`config.mk`:
```
export PLATFORM = ihp-sg13g2
export DESIGN_NAME = fila_scheduler
export DESIGN_NICKNAME = d
export VERILOG_FILES = /design/src/rtl/fila_sched_pkg.sv /design/src/rtl/fila_scheduler_tick_gen.sv /design/src/rtl/fila_scheduler.sv
export SDC_FILE = /design/constraint.sdc
export NUM_CORES = 1
export LEC_CHECK = 0
export BUFFER_PORTS_ARGS = -buffer_cell sg13g2_buf_2
export CORE_MARGIN = 20
export CORE_UTILIZATION = 30
export DETAILED_ROUTE_END_ITERATION = 10
export PLACE_DENSITY = 0.5
export SYNTH_ARGS = -nofsm -noshare
export SYNTH_HDL_FRONTEND = slang
export SYNTH_HIERARCHICAL = 1
export SYNTH_SLANG_ARGS = --single-unit
```
`constraint.sdc`:
```
create_clock -name clock1M -period 1.2 [get_ports clock1M]
set_input_delay 0.12 -clock clock1M [delete_from_list [all_inputs] [get_ports clock1M]]
set_output_delay 0.12 -clock clock1M [all_outputs]
set_load 0.02 [all_outputs]
```
`src/rtl/fila_sched_pkg.sv`:
```
// Shared types for the fila scheduler: enqueue FSM states and arbiter grant sides.
package fila_sched_pkg;

    typedef enum logic [1:0] {
        IDLE,
        CAPT,
        PEND
    } enq_state_t;

    typedef enum logic {
        GRANT_ENQ,
        GRANT_DEQ
    } grant_t;

    // Round-robin winner when both sides are eligible: the side not granted last.
    function automatic grant_t rr_pick(input grant_t last_grant);
        return (last_grant == GRANT_DEQ) ? GRANT_ENQ : GRANT_DEQ;
    endfunction

endpackage

```
`src/rtl/fila_scheduler_tick_gen.sv`:
```
// Divides the 1 MHz clock into a fast and a slow single-cycle enable, the slow one
// always coinciding with a fast one.
module fila_scheduler_tick_gen #(
    parameter int unsigned DIV_FAST = 10,
    parameter int unsigned DIV_SLOW = 10
) (
    input  logic clk_i,
    input  logic rst_ni,
    output logic tick_fast_o,
    output logic tick_slow_o
);

    localparam int unsigned FW = (DIV_FAST > 1) ? $clog2(DIV_FAST) : 1;
    localparam int unsigned SW = (DIV_SLOW > 1) ? $clog2(DIV_SLOW) : 1;
    localparam logic [FW-1:0] FAST_MAX = FW'(DIV_FAST - 1);
    localparam logic [SW-1:0] SLOW_MAX = SW'(DIV_SLOW - 1);

    logic [FW-1:0] cnt_f_q, cnt_f_d;
    logic [SW-1:0] cnt_s_q, cnt_s_d;

    always_ff @(posedge clk_i or negedge rst_ni) begin
        if (!rst_ni) begin
            cnt_f_q <= '0;
            cnt_s_q <= '0;
        end else begin
            cnt_f_q <= cnt_f_d;
            cnt_s_q <= cnt_s_d;
        end
    end

    always_comb begin
        tick_fast_o = (cnt_f_q == FAST_MAX);
        tick_slow_o = tick_fast_o && (cnt_s_q == SLOW_MAX);
        cnt_f_d     = tick_fast_o ? '0 : cnt_f_q + FW'(1);
        cnt_s_d     = cnt_s_q;
        if (tick_fast_o) begin
            cnt_s_d = (cnt_s_q == SLOW_MAX) ? '0 : cnt_s_q + SW'(1);
        end
    end

endmodule

```
`src/rtl/fila_scheduler.sv`:
```
// Deserializer-to-queue sequencer: captures and acknowledges bytes, then arbitrates
// one queue operation per slow slot between enqueue and dequeue, round-robin.
module fila_scheduler #(
    parameter int unsigned DIV_FAST = 10,
    parameter int unsigned DIV_SLOW = 10,
    parameter int unsigned DEPTH    = 8,
    parameter int unsigned LEN_W    = 4
) (
    input  logic             clock1M,
    input  logic             reset,
    input  logic             data_ready_in,
    input  logic [7:0]       des_data_in,
    input  logic             dequeue_in,
    input  logic [LEN_W-1:0] len_in,
    output logic             tick_fast_out,
    output logic             tick_slow_out,
    output logic             ack_out,
    output logic             enqueue_out,
    output logic             dequeue_out,
    output logic [7:0]       q_data_out,
    output logic             busy_out,
    output logic             underflow_out
);

    import fila_sched_pkg::*;

    localparam logic [LEN_W-1:0] DEPTH_L = LEN_W'(DEPTH);

    enq_state_t state_q, state_d;
    logic [7:0] hold_q, hold_d;
    logic       deq_pend_q, deq_pend_d;
    grant_t     last_grant_q, last_grant_d;

    logic enq_ok, deq_ok;
    logic grant_enq, grant_deq;

    fila_scheduler_tick_gen #(
        .DIV_FAST (DIV_FAST),
        .DIV_SLOW (DIV_SLOW)
    ) u_tick_gen (
        .clk_i       (clock1M),
        .rst_ni      (reset),
        .tick_fast_o (tick_fast_out),
        .tick_slow_o (tick_slow_out)
    );

    always_ff @(posedge clock1M or negedge reset) begin
        if (!reset) begin
            state_q      <= IDLE;
            hold_q       <= '0;
            deq_pend_q   <= 1'b0;
            last_grant_q <= GRANT_DEQ;
        end else begin
            state_q      <= state_d;
            hold_q       <= hold_d;
            deq_pend_q   <= deq_pend_d;
            last_grant_q <= last_grant_d;
        end
    end

    // Slot arbiter: at most one grant per slow tick; len_in is sampled in that cycle.
    always_comb begin
        enq_ok        = (state_q == PEND) && (len_in < DEPTH_L);
        deq_ok        = deq_pend_q && (len_in != '0);
        grant_enq     = 1'b0;
        grant_deq     = 1'b0;
        underflow_out = 1'b0;
        if (tick_slow_out) begin
            if (enq_ok && deq_ok) begin
                if (rr_pick(last_grant_q) == GRANT_ENQ) begin
                    grant_enq = 1'b1;
                end else begin
                    grant_deq = 1'b1;
                end
            end else if (enq_ok) begin
                grant_enq = 1'b1;
            end else if (deq_ok) begin
                grant_deq = 1'b1;
            end
            underflow_out = deq_pend_q && (len_in == '0);
        end
    end

    always_comb begin
        state_d      = state_q;
        hold_d       = hold_q;
        last_grant_d = last_grant_q;
        ack_out      = 1'b0;
        enqueue_out  = 1'b0;
        busy_out     = (state_q == PEND);

        unique case (state_q)
            IDLE: begin
                if (data_ready_in) begin
                    hold_d  = des_data_in;
                    state_d = CAPT;
                end
            end
            CAPT: begin
                if (tick_fast_out) begin
                    ack_out = 1'b1;
                    state_d = PEND;
                end
            end
            PEND: begin
                if (grant_enq) begin
                    enqueue_out = 1'b1;
                    state_d     = IDLE;
                end
            end
            default: state_d = IDLE;
        endcase

        if (grant_enq) begin
            last_grant_d = GRANT_ENQ;
        end else if (grant_deq) begin
            last_grant_d = GRANT_DEQ;
        end

        dequeue_out = grant_deq;
        // A pulse arriving in the serving cycle opens a fresh request.
        deq_pend_d  = (deq_pend_q && !grant_deq && !underflow_out) || dequeue_in;
        q_data_out  = enqueue_out ? hold_q : '0;
    end

endmodule
```
==> metrics.cfg, run 1 <==
[routing]
detail_route.drc_violations = 0
drtAntennaViolNets = 0
route.final.wire_length_um = 3680
avgRoutedWirePerCell_um = 23.2
drtIter0Drc = 13
num_vias = 836
avgViaCountPerCell = 5.26
detailedRoute.firstPassIterationCount = 2

[worst_setup_path]
r2r_end = state_q[1]
worst-endpoint-arrival_ps = 1280
required_ps = 1080
critPathLaunchType = register
r2r_setup_slack_ps = 30
critPathCaptureType = output pin
r2r_cells = 8
critical_path_class = reg -> out
cp_max_fo = 7
r2r-start = u_tick_gen/cnt_f_q[2]

[synth]
post_synth_instance_area_mm2 = 0.00178
post_synth_inst_count = 100
top_cells_by_area_in_the_synthesized_netlist = sg13g2_dfrbpq_1, sg13g2_mux2_1, sg13g2_nor3_1
synth_top_cell_area_share_pct = 55.0
synth-seq-area-share_pct = 55.0
yosysTopAreaCell = sg13g2_dfrbpq_1
post_synth_cell_types = 23
syn_avg_cell_area_um2 = 17.8
synthesis.yosys.warnings = 4
ys_ff_latch = 20
mappedNetlistNets = 116

[clocking]
cts_made_buffers = 5
htree_num_levels = 2
cell_at_the_root_of_the_clock_tree = sg13g2_buf_4
worstSkewPairLatency_ps = 190
cts_hold_buffers = 0
path_clk_slew_ps = 40
clock-sinks = 20
tritoncts = built
cts_buffer_depth = 2

[sta]
fanout_violations = 0
timing.clock.skew_ps = 1.50
timing.final.max_slew_violations = 0
timing_worst_slew_pin_value_ps = 251
layout_worst_path_cycle_share_pct = 117
worst_slack_ps = -202
timing.fmax_mhz = 713
period_minus_slack_ps = 1400
timing_hold_violations_final = 0
finalSetupViolations = 11
max_slew_margin_pct = 90.0
grt_setup_unrepaired = true

[floorplan]
io_pins = 31
core_rows = 19
die_area_mm2 = 0.0137
core_area_mm2 = 0.00552
die_height_um = 117
tapCellCount = 0
fp.dieW_um = 117
start_util_pct = 32.3

[run_status]
outcome = finished, violations left
violations_in_the_final_reports = negative setup slack

[power_and_ir_drop]
power.combinational.fraction_pct = 3.5
leakagePower_nw = 203
peakVddDrop_uv = 4000
p_sw_mw = 0.176
power.share.clock_pct = 26.1
cellPowerDensity_mw_per_mm2 = 522
power.internal_mw = 1.09
design_power_total_mw = 1.27
switching_share_pct = 13.8
pwr-share-seq_pct = 70.5

[place]
io_buffer_count = 30
final_estimated_routing_congestion_in_global_placement = 0.526
preCtsSetupSlack_ps = -42.1
dpl_wire_length_um = 2910

[final_layout]
num-nets-final = 174
num_antenna_cells = 0
final_cell_mix = sg13g2_buf_2, sg13g2_buf_1, sg13g2_dfrbpq_1
syn2layout_area_growth_pct = 36.7
final_core_util_pct = 44.1
drive_above_1_share_pct = 36.5
fillers = 350
layout.cells.most_common = sg13g2_buf_2

[job]
drv.max_cap_violation_count = 0

[global_route]
grt_pass1_wl_um = 5880
grt_start_max_net_pins = 9
groute.usage.overall_pct = 3.97
globalRoute.totalOverflow = 0
antenna_found_initial = 0
vias_in_the_first_global_route = 951

[worst_hold_path]
whs_path_cells = 3
hold_start = dequeue_in
hold_class = in -> reg
min_to = deq_pend_q

## Yosys cell counts
cell type        instances
sg13g2_a21o_1            4
sg13g2_a21oi_1           3
sg13g2_a22oi_1           1
sg13g2_and2_1            1
sg13g2_buf_1             1
sg13g2_buf_4             1
sg13g2_dfrbpq_1         20
sg13g2_inv_1            15
sg13g2_mux2_1            8
sg13g2_nand2_1           5
sg13g2_nand2b_1          5
sg13g2_nand2b_2          1
sg13g2_nand3_1           3
sg13g2_nand4_1           2
sg13g2_nor2_1            5
sg13g2_nor2_2            1
sg13g2_nor2b_1           2
sg13g2_nor3_1           10
sg13g2_nor3_2            1
sg13g2_nor4_1            2
sg13g2_o21ai_1           3
sg13g2_or4_1             2
sg13g2_xnor2_1           4
## how the worst max path moves through the flow
stage / from / to / slack (ps) / depth (start not counted)
after global placement: u_tick_gen/cnt_f_q[2] / q_data_out[1] / -20 / 8
final: u_tick_gen/cnt_f_q[2] / q_data_out[2] / -200 / 8
after CTS: u_tick_gen/cnt_f_q[2] / q_data_out[2] / -230 / 8
after detailed placement: u_tick_gen/cnt_f_q[2] / q_data_out[2] / -40 / 8
after global routing: u_tick_gen/cnt_f_q[2] / q_data_out[7] / -310 / 8
after floorplan: u_tick_gen/cnt_f_q[2] / q_data_out[0] / -210 / 7
## cells by family after synthesis
family                    Yosys count  synth area share, %
buffers and inverters              17                 5.81
and+or+nand+nor                    40                 21.2
DFF                                20                 55.0
xor gates and xnor gates            4                 3.26
muxes                               8                 8.16
AOI/OAI and AO/OA                  11                 6.52
## layout make-up
class	count	area, um2	share of cell area, %
clock buffer	8	94.3	3.88
inverter	15	83.5	3.43
multi-input combinational	63	793	32.6
sequential	20	982	40.3
timing repair buffer	53	481	19.8
## sequential cells by signal, indices dropped and copies added, names as in the netlist
name and count:
u_tick_gen/cnt_f_q 4, deq_pend_q 1, last_grant_q 1, state_q 2, hold_q 8, u_tick_gen/cnt_s_q 4
## worst max-delay path, cell delays in order, from the launching register on
cell and delay (ps):
sg13g2_dfrbpq_2 180, sg13g2_nand2b_2 100, sg13g2_or4_1 180, sg13g2_nor4_2 110, sg13g2_nand2b_1 100, sg13g2_a21o_1 130, sg13g2_buf_4 110, sg13g2_nor3_2 70
sg13g2_buf_2 120
## power by group through the flow
| stage | Sequential, mW | Combinational (mW) | Clock [mW] |
|---|---|---|---|
| after floorplan | 0.904 | 0.0145 | 0 |
| after global placement | 0.905 | 0.0432 | 0 |
| after detailed placement | 0.905 | 0.0439 | 0 |
| after CTS | 0.895 | 0.0447 | 0.345 |
| after global routing | 0.895 | 0.0490 | 0.374 |
| final | 0.895 | 0.0441 | 0.331 |
## through the flow
step | std cells | area [um2] | hold slack, ps | TNS [ps]
floorplan | 100 | 1870 | 217 | -2190
global placement | 145 | 2240 | 287 | -128
detailed placement | 145 | 2240 | 289 | -300
CTS | 156 | 2380 | 97.5 | -2230
global route | 159 | 2430 | 107 | -3210
finish | 159 | 2430 | 102 | -2010
## routing by layer
layer | track usage, % | up-vias | routed length, um
Metal5 | 0 | - | 0
Metal4 | 0 | 0 | 5
Metal3 | 6.75 | 2 | 1720
Metal2 | 9.43 | 368 | 1950
Metal1 | - | 466 | -
## timing repair
item | 4_1_cts | 5_1_grt
pin swaps | 1 | 3
gates cloned | 0 | 0
resized for setup | 2 | 6
setup buffers | 4 | 4
hold endpoints to repair | 0 | 0
endpoints found under the setup margin | 11 | 15
(Power assumes the default switching activity.)
==> inputs of run 2 (changes only) <==
--- a/config.mk
+++ b/config.mk
@@ -5,11 +5,12 @@
 export SDC_FILE = /design/constraint.sdc
 export NUM_CORES = 1
 export LEC_CHECK = 0
+export ABC_AREA = 1
 export BUFFER_PORTS_ARGS = -buffer_cell sg13g2_buf_2
 export CORE_MARGIN = 20
 export CORE_UTILIZATION = 30
 export DETAILED_ROUTE_END_ITERATION = 10
-export PLACE_DENSITY = 0.5
+export PLACE_DENSITY = 0.49
 export SYNTH_ARGS = -nofsm -noshare
 export SYNTH_HDL_FRONTEND = slang
 export SYNTH_HIERARCHICAL = 1
==> run 2 against run 1 <==
The flow still finishes with violations (negative setup slack). Largest cell class unchanged. Synthesized cell count grew 6.0%. Maximum frequency grew 12%. Critical endpoint is now q_data_out[3]. Combinational power shrank 25%. Die area grew 2.5%. Clock power shrank 9.1%. Clock skew grew 3.2 ps. Sequential cell count is the same. Critical path type unchanged. Critical path depth grew 3. Wire length shrank 8.3%.
==> metrics.cfg, run 2 <==
[worst_setup_path]
critical_path_class = reg -> out
critPathLaunchType = register
cp_max_fo = 7
r2r-start = u_tick_gen/cnt_s_q[3]
worst-endpoint-arrival_ps = 1130
required_ps = 1080
r2r_setup_slack_ps = 210
r2r_end = last_grant_q
r2r_cells = 11
critPathCaptureType = output pin

[synth]
post_synth_inst_count = 106
mappedNetlistNets = 122
yosysTopAreaCell = sg13g2_dfrbpq_1
yosys.cell_count.top_type = sg13g2_dfrbpq_1
synth-seq-area-share_pct = 53.0
syn_avg_cell_area_um2 = 17.4
synth_top_cell_area_share_pct = 53.0
post_synth_cell_types = 22
synthesis.yosys.warnings = 4
synthFlopType = sg13g2_dfrbpq_1
synth.cells.most_frequent = sg13g2_dfrbpq_1, sg13g2_nand2_1, sg13g2_inv_1
post_synth_instance_area_mm2 = 0.00185
top_cells_by_area_in_the_synthesized_netlist = sg13g2_dfrbpq_1, sg13g2_mux2_1, sg13g2_nor2b_2
ys_ff_latch = 20

[routing]
avgViaCountPerCell = 4.88
avgRoutedWirePerCell_um = 21.2
num_vias = 776
drtIter0Drc = 17
route.final.wire_length_um = 3380
drtAntennaViolNets = 0
detail_route.drc_violations = 0
detailedRoute.firstPassIterationCount = 4

[power_and_ir_drop]
pwr-share-seq_pct = 72.6
power.combinational.fraction_pct = 2.7
power.share.clock_pct = 24.7
p_sw_mw = 0.165
power.internal_mw = 1.05
cellPowerDensity_mw_per_mm2 = 497
design_power_total_mw = 1.22
switching_share_pct = 13.5
peakVddDrop_uv = 4010
leakagePower_nw = 229

[clocking]
cts_buffer_depth = 2
worstSkewPairLatency_ps = 190
cts_hold_buffers = 0
tritoncts = built
cts_made_buffers = 5
path_clk_slew_ps = 40
clock-sinks = 20
htree_num_levels = 2
cell_at_the_root_of_the_clock_tree = sg13g2_buf_4

[floorplan]
die_area_mm2 = 0.0140
fp.dieW_um = 118
start_util_pct = 31.2
core_rows = 20
die_height_um = 118
core_area_mm2 = 0.00591
io_pins = 31
tapCellCount = 0

[final_layout]
final_cell_mix = sg13g2_buf_2, sg13g2_buf_1, sg13g2_dfrbpq_1
num_antenna_cells = 0
num-nets-final = 177
largest_register = hold_q
reg.largest.list = hold_q x8, u_tick_gen/cnt_f_q x4, u_tick_gen/cnt_s_q x4
final_core_util_pct = 41.3
largest_register_ff_count = 8
number_of_non_filler_instances_in_the_completed_layout = 159
drive_above_1_share_pct = 47.8
syn2layout_area_growth_pct = 32.4
layout.cells.most_common = sg13g2_buf_2

[worst_hold_path]
min_to = deq_pend_q
hold_class = in -> reg
hold_start = dequeue_in
whs_path_cells = 3

[global_route]
grt_start_max_net_pins = 9
globalRoute.totalOverflow = 0
groute.usage.overall_pct = 3.43
grt_pass1_wl_um = 5180
antenna_found_initial = 0
vias_in_the_first_global_route = 861

[place]
placedCellCount = 140
preCtsSetupSlack_ps = 39.9
dpl_wire_length_um = 2580
final_estimated_routing_congestion_in_global_placement = 0.492
io_buffer_count = 30

[sta]
grt_setup_unrepaired = true
fanout_violations = 0
timing_hold_violations_final = 0
timing_worst_slew_pin_value_ps = 219
max_slew_margin_pct = 91.3
timing.final.max_slew_violations = 0
period_minus_slack_ps = 1250
final.setup.tns_ps = -326
layout_worst_path_cycle_share_pct = 104
timing.clock.skew_ps = 4.65
worst_slack_ps = -47.7
timing.fmax_mhz = 801
finalSetupViolations = 10

[run_status]
violations_in_the_final_reports = negative setup slack
outcome = finished, violations left

[job]
drv.max_cap_violation_count = 0

-- run 2: changes by cell type in the layout (fill, tap and decap cells not counted), moves of 4 or more --
cell | before | now
sg13g2_nor2b_2 | 0 | 10
sg13g2_nand2_1 | 4 | 12
sg13g2_nor3_2 | 9 | 1
sg13g2_dfrbpq_1 | 19 | 13
sg13g2_dfrbpq_2 | 1 | 7
sg13g2_nand2_2 | 1 | 7
sg13g2_buf_1 | 22 | 17
sg13g2_buf_2 | 31 | 26
sg13g2_buf_8 | 2 | 7
sg13g2_a21o_1 | 4 | 0
-- run 2: per-stage QoR --
stage | area [um2] | hold slack [ps]
after floorplan | 1850 | 217
after global placement | 2130 | 282
after detailed placement | 2130 | 282
after CTS | 2380 | 91.0
after global routing | 2450 | 106
final | 2450 | 93.9
-- run 2: repair_timing --
action	in CTS	in global routing
endpoints found under the setup margin	11	13
setup buffers	12	3
pin swaps	4	1
gates resized for setup	18	6
hold endpoints to repair	0	0
-- run 2: kinds of logic (layout without fill, tap and decap cells) --
logic type	after synthesis	in the layout	synth area share [%]
AOI/OAI and AO/OA	5	5	2.46
xor gates and xnor gates	3	3	2.36
buffers and inverters	19	72	8.06
DFF	20	20	53.0
muxes	8	8	7.86
and+or+nand+nor	51	51	26.2
-- run 2: area by class of cell --
cell class	count	area [um2]
inverter	17	114
timing repair buffer	50	524
multi-input combinational	67	742
clock buffer	5	72.6
sequential	20	992
fill	386	3470
-- run 2: power groups by stage --
stage                     clock [mW]  sequential, mW  combinational, mW
after floorplan                    0           0.891            0.00542
after global placement             0           0.890             0.0325
after detailed placement           0           0.890             0.0330
after CTS                      0.306           0.883             0.0339
after global routing           0.335           0.882             0.0365
final                          0.301           0.883             0.0331
-- run 2: how the worst max path moves through the flow --
stage                               start             to  slack, ps  cells past startpoint
floorplan           u_tick_gen/cnt_f_q[2]  q_data_out[0]         20                     10
finish              u_tick_gen/cnt_s_q[3]  q_data_out[3]        -50                     11
detailed placement  u_tick_gen/cnt_s_q[0]  q_data_out[3]         40                     11
CTS                 u_tick_gen/cnt_s_q[3]  q_data_out[3]        -50                     11
global placement    u_tick_gen/cnt_s_q[0]  q_data_out[2]         90                     11
global route        u_tick_gen/cnt_s_q[3]  q_data_out[3]       -140                     11
-- run 2: critical path, cell delays in order (launching register included) --
cell and delay [ps]:
sg13g2_dfrbpq_2 200, sg13g2_nand2_2 40, sg13g2_nand2b_1 90, sg13g2_inv_1 50, sg13g2_nand2_2 50, sg13g2_inv_2 40
sg13g2_inv_2 30, sg13g2_nor3_2 70, sg13g2_nand2_2 100, sg13g2_buf_8 110, sg13g2_nor2b_2 60, sg13g2_buf_8 90
-- run 2: per-layer routing --
metal / wire length [um] / GRT usage, %
Metal4: 10 / 0
Metal3: 1480 / 5.48
Metal5: 0 / 0
Metal2: 1890 / 8.66
==> inputs of run 3 (changes only) <==
--- a/config.mk
+++ b/config.mk
@@ -8,9 +8,10 @@
 export ABC_AREA = 1
 export BUFFER_PORTS_ARGS = -buffer_cell sg13g2_buf_2
 export CORE_MARGIN = 20
-export CORE_UTILIZATION = 30
+export CORE_UTILIZATION = 47
 export DETAILED_ROUTE_END_ITERATION = 10
-export PLACE_DENSITY = 0.49
+export GPL_ROUTABILITY_DRIVEN = 0
+export PLACE_DENSITY = 0.74
 export SYNTH_ARGS = -nofsm -noshare
 export SYNTH_HDL_FRONTEND = slang
 export SYNTH_HIERARCHICAL = 1
==> run 3 against run 2 <==
The flow still finishes with violations (negative setup slack). Non-clock buffer count grew 14. Sequential share of layout area shrank 1.3 points. Via count grew 12%. Critical endpoint is now q_data_out[2].
==> metrics.cfg, run 3 (same netlist as run 2, synthesis figures left out) <==
[sta]
grt_setup_unrepaired = true
period_minus_slack_ps = 1300
worst_slack_ps = -101
layout_worst_path_cycle_share_pct = 108
timing.fmax_mhz = 769
hold_slack_final_ps = 106
finalSetupViolations = 13
timing_hold_violations_final = 0
timing.final.max_slew_violations = 0
final.setup.tns_ps = -782
timing_worst_slew_pin_value_ps = 247
max_slew_margin_pct = 90.1
fanout_violations = 0
timing.clock.skew_ps = 6.03

[clocking]
cts_buffer_depth = 2
worstSkewPairLatency_ps = 190
htree_num_levels = 2
cell_at_the_root_of_the_clock_tree = sg13g2_buf_2
path_clk_slew_ps = 60
cts_made_buffers = 5
tritoncts = built
clock-sinks = 20

[place]
detailed_place.area_mm2 = 0.00214
io_buffer_count = 30
placedCellCount = 141
preCtsSetupSlack_ps = 48.4
dpl_wire_length_um = 2630

[floorplan]
io_pins = 31
start_util_pct = 52.2
die_height_um = 103
core_area_mm2 = 0.00354
die_area_mm2 = 0.0105
fp.dieW_um = 103
tapCellCount = 0
core_rows = 15

[worst_setup_path]
required_ps = 1080
cpMostUsedCell = sg13g2_nand2_2
critical_path_class = reg -> out
critPathLaunchType = register
worst-endpoint-arrival_ps = 1180
critPathCaptureType = output pin
worst_path_cell_chain = nand2_2 > nand2b_1 > inv_2 > nand2_2 > inv_4 > inv_4 > nor3_2 > nand2_2 > buf_8 > nor2b_2 > buf_8
timing.critical_path.slowest_cell_delay_ps = 210
highest_delay_cell_along_the_critical_path = sg13g2_dfrbpq_2
cp_max_fo = 7

[routing]
route.final.wire_length_um = 3800
detail_route.drc_violations = 0
detailedRoute.firstPassIterationCount = 4
avgRoutedWirePerCell_um = 22.0
drtAntennaViolNets = 0
drtIter0Drc = 43
avgViaCountPerCell = 5.01
num_vias = 867

[final_layout]
largest_register = hold_q
reg.largest.list = hold_q x8, u_tick_gen/cnt_f_q x4, u_tick_gen/cnt_s_q x4
layout.cells.most_common = sg13g2_buf_2
fillers = 170
drive_above_1_share_pct = 48.6
syn2layout_area_growth_pct = 36.6
final_cell_mix = sg13g2_buf_2, sg13g2_buf_1, sg13g2_dfrbpq_1
area_used_by_sequential_logic_in_the_layout_um2 = 991
post-route-cell-area_mm2 = 0.00252
final_core_util_pct = 71.3
num-nets-final = 191
combined_area_of_the_multi_input_logic_cells_um2 = 762
number_of_non_filler_instances_in_the_completed_layout = 173
largest_register_ff_count = 8
num_antenna_cells = 0

[power_and_ir_drop]
leakagePower_nw = 80.3
design_power_total_mw = 1.13
peakVddDrop_uv = 3770
cellPowerDensity_mw_per_mm2 = 446

[global_route]
grt_start_max_net_pins = 9
globalRoute.totalOverflow = 0
groute.usage.overall_pct = 5.05
grt_pass1_wl_um = 5770
antenna_found_initial = 0
vias_in_the_first_global_route = 948

[job]
drv.max_cap_violation_count = 0

[run_status]
violations_in_the_final_reports = negative setup slack
outcome = finished, violations left

[worst_hold_path]
hold_class = in -> reg

[run 3: layout make-up]
| class | instances | area share, % |
|---|---|---|
| Sequential cell | 20 | 39.3 |
| Clock buffer | 5 | 1.80 |
| Inverter | 17 | 5.03 |
| Multi-Input combinational cell | 67 | 30.2 |
| Timing Repair Buffer | 64 | 23.7 |
[run 3: where the power goes]
part	switching [mW]	internal, mW
registers	0.000340	0.879
clock network	0.131	0.0828
logic	0.0176	0.0162
[run 3: path summary, 6_finish.rpt]
kind | depth (start not counted) | from | slack (ps) | end
max | 11 | u_tick_gen/cnt_s_q[0] | -100 | q_data_out[2]
min | 3 | dequeue_in | 110 | deq_pend_q
max reg2reg | 13 | u_tick_gen/cnt_s_q[1] | -40 | u_tick_gen/cnt_s_q[3]
min reg2reg | 1 | u_tick_gen/cnt_f_q[0] | 280 | u_tick_gen/cnt_f_q[0]
max in group asynchronous | 2 | reset | 720 | hold_q[2]
min in group asynchronous | 1 | reset | 160 | hold_q[1]
[run 3: timing repair]
item	CTS	global route
hold buffers	0	0
endpoints found under the hold margin	0	0
gates resized for setup	12	18
setup endpoints to repair	12	13
pin swaps	3	2
setup buffers	18	11
[run 3: routing by layer]
| metal | share of wire [%] | wire length (um) | up-vias | global-route usage [%] |
|---|---|---|---|---|
| Metal2 | 59 | 2250 | 381 | 13.3 |
| Metal1 | - | - | 476 | - |
| Metal5 | 0 | 0 | - | 0 |
| Metal4 | 1.6 | 60 | 0 | 0 |
| Metal3 | 39 | 1490 | 10 | 7.66 |
[run 3: critical path, delay by kind of cell (launching register included)]
family        cells  cell delay (ps)
simple gates      6              470
buf+inv           5              300
flops             1              210
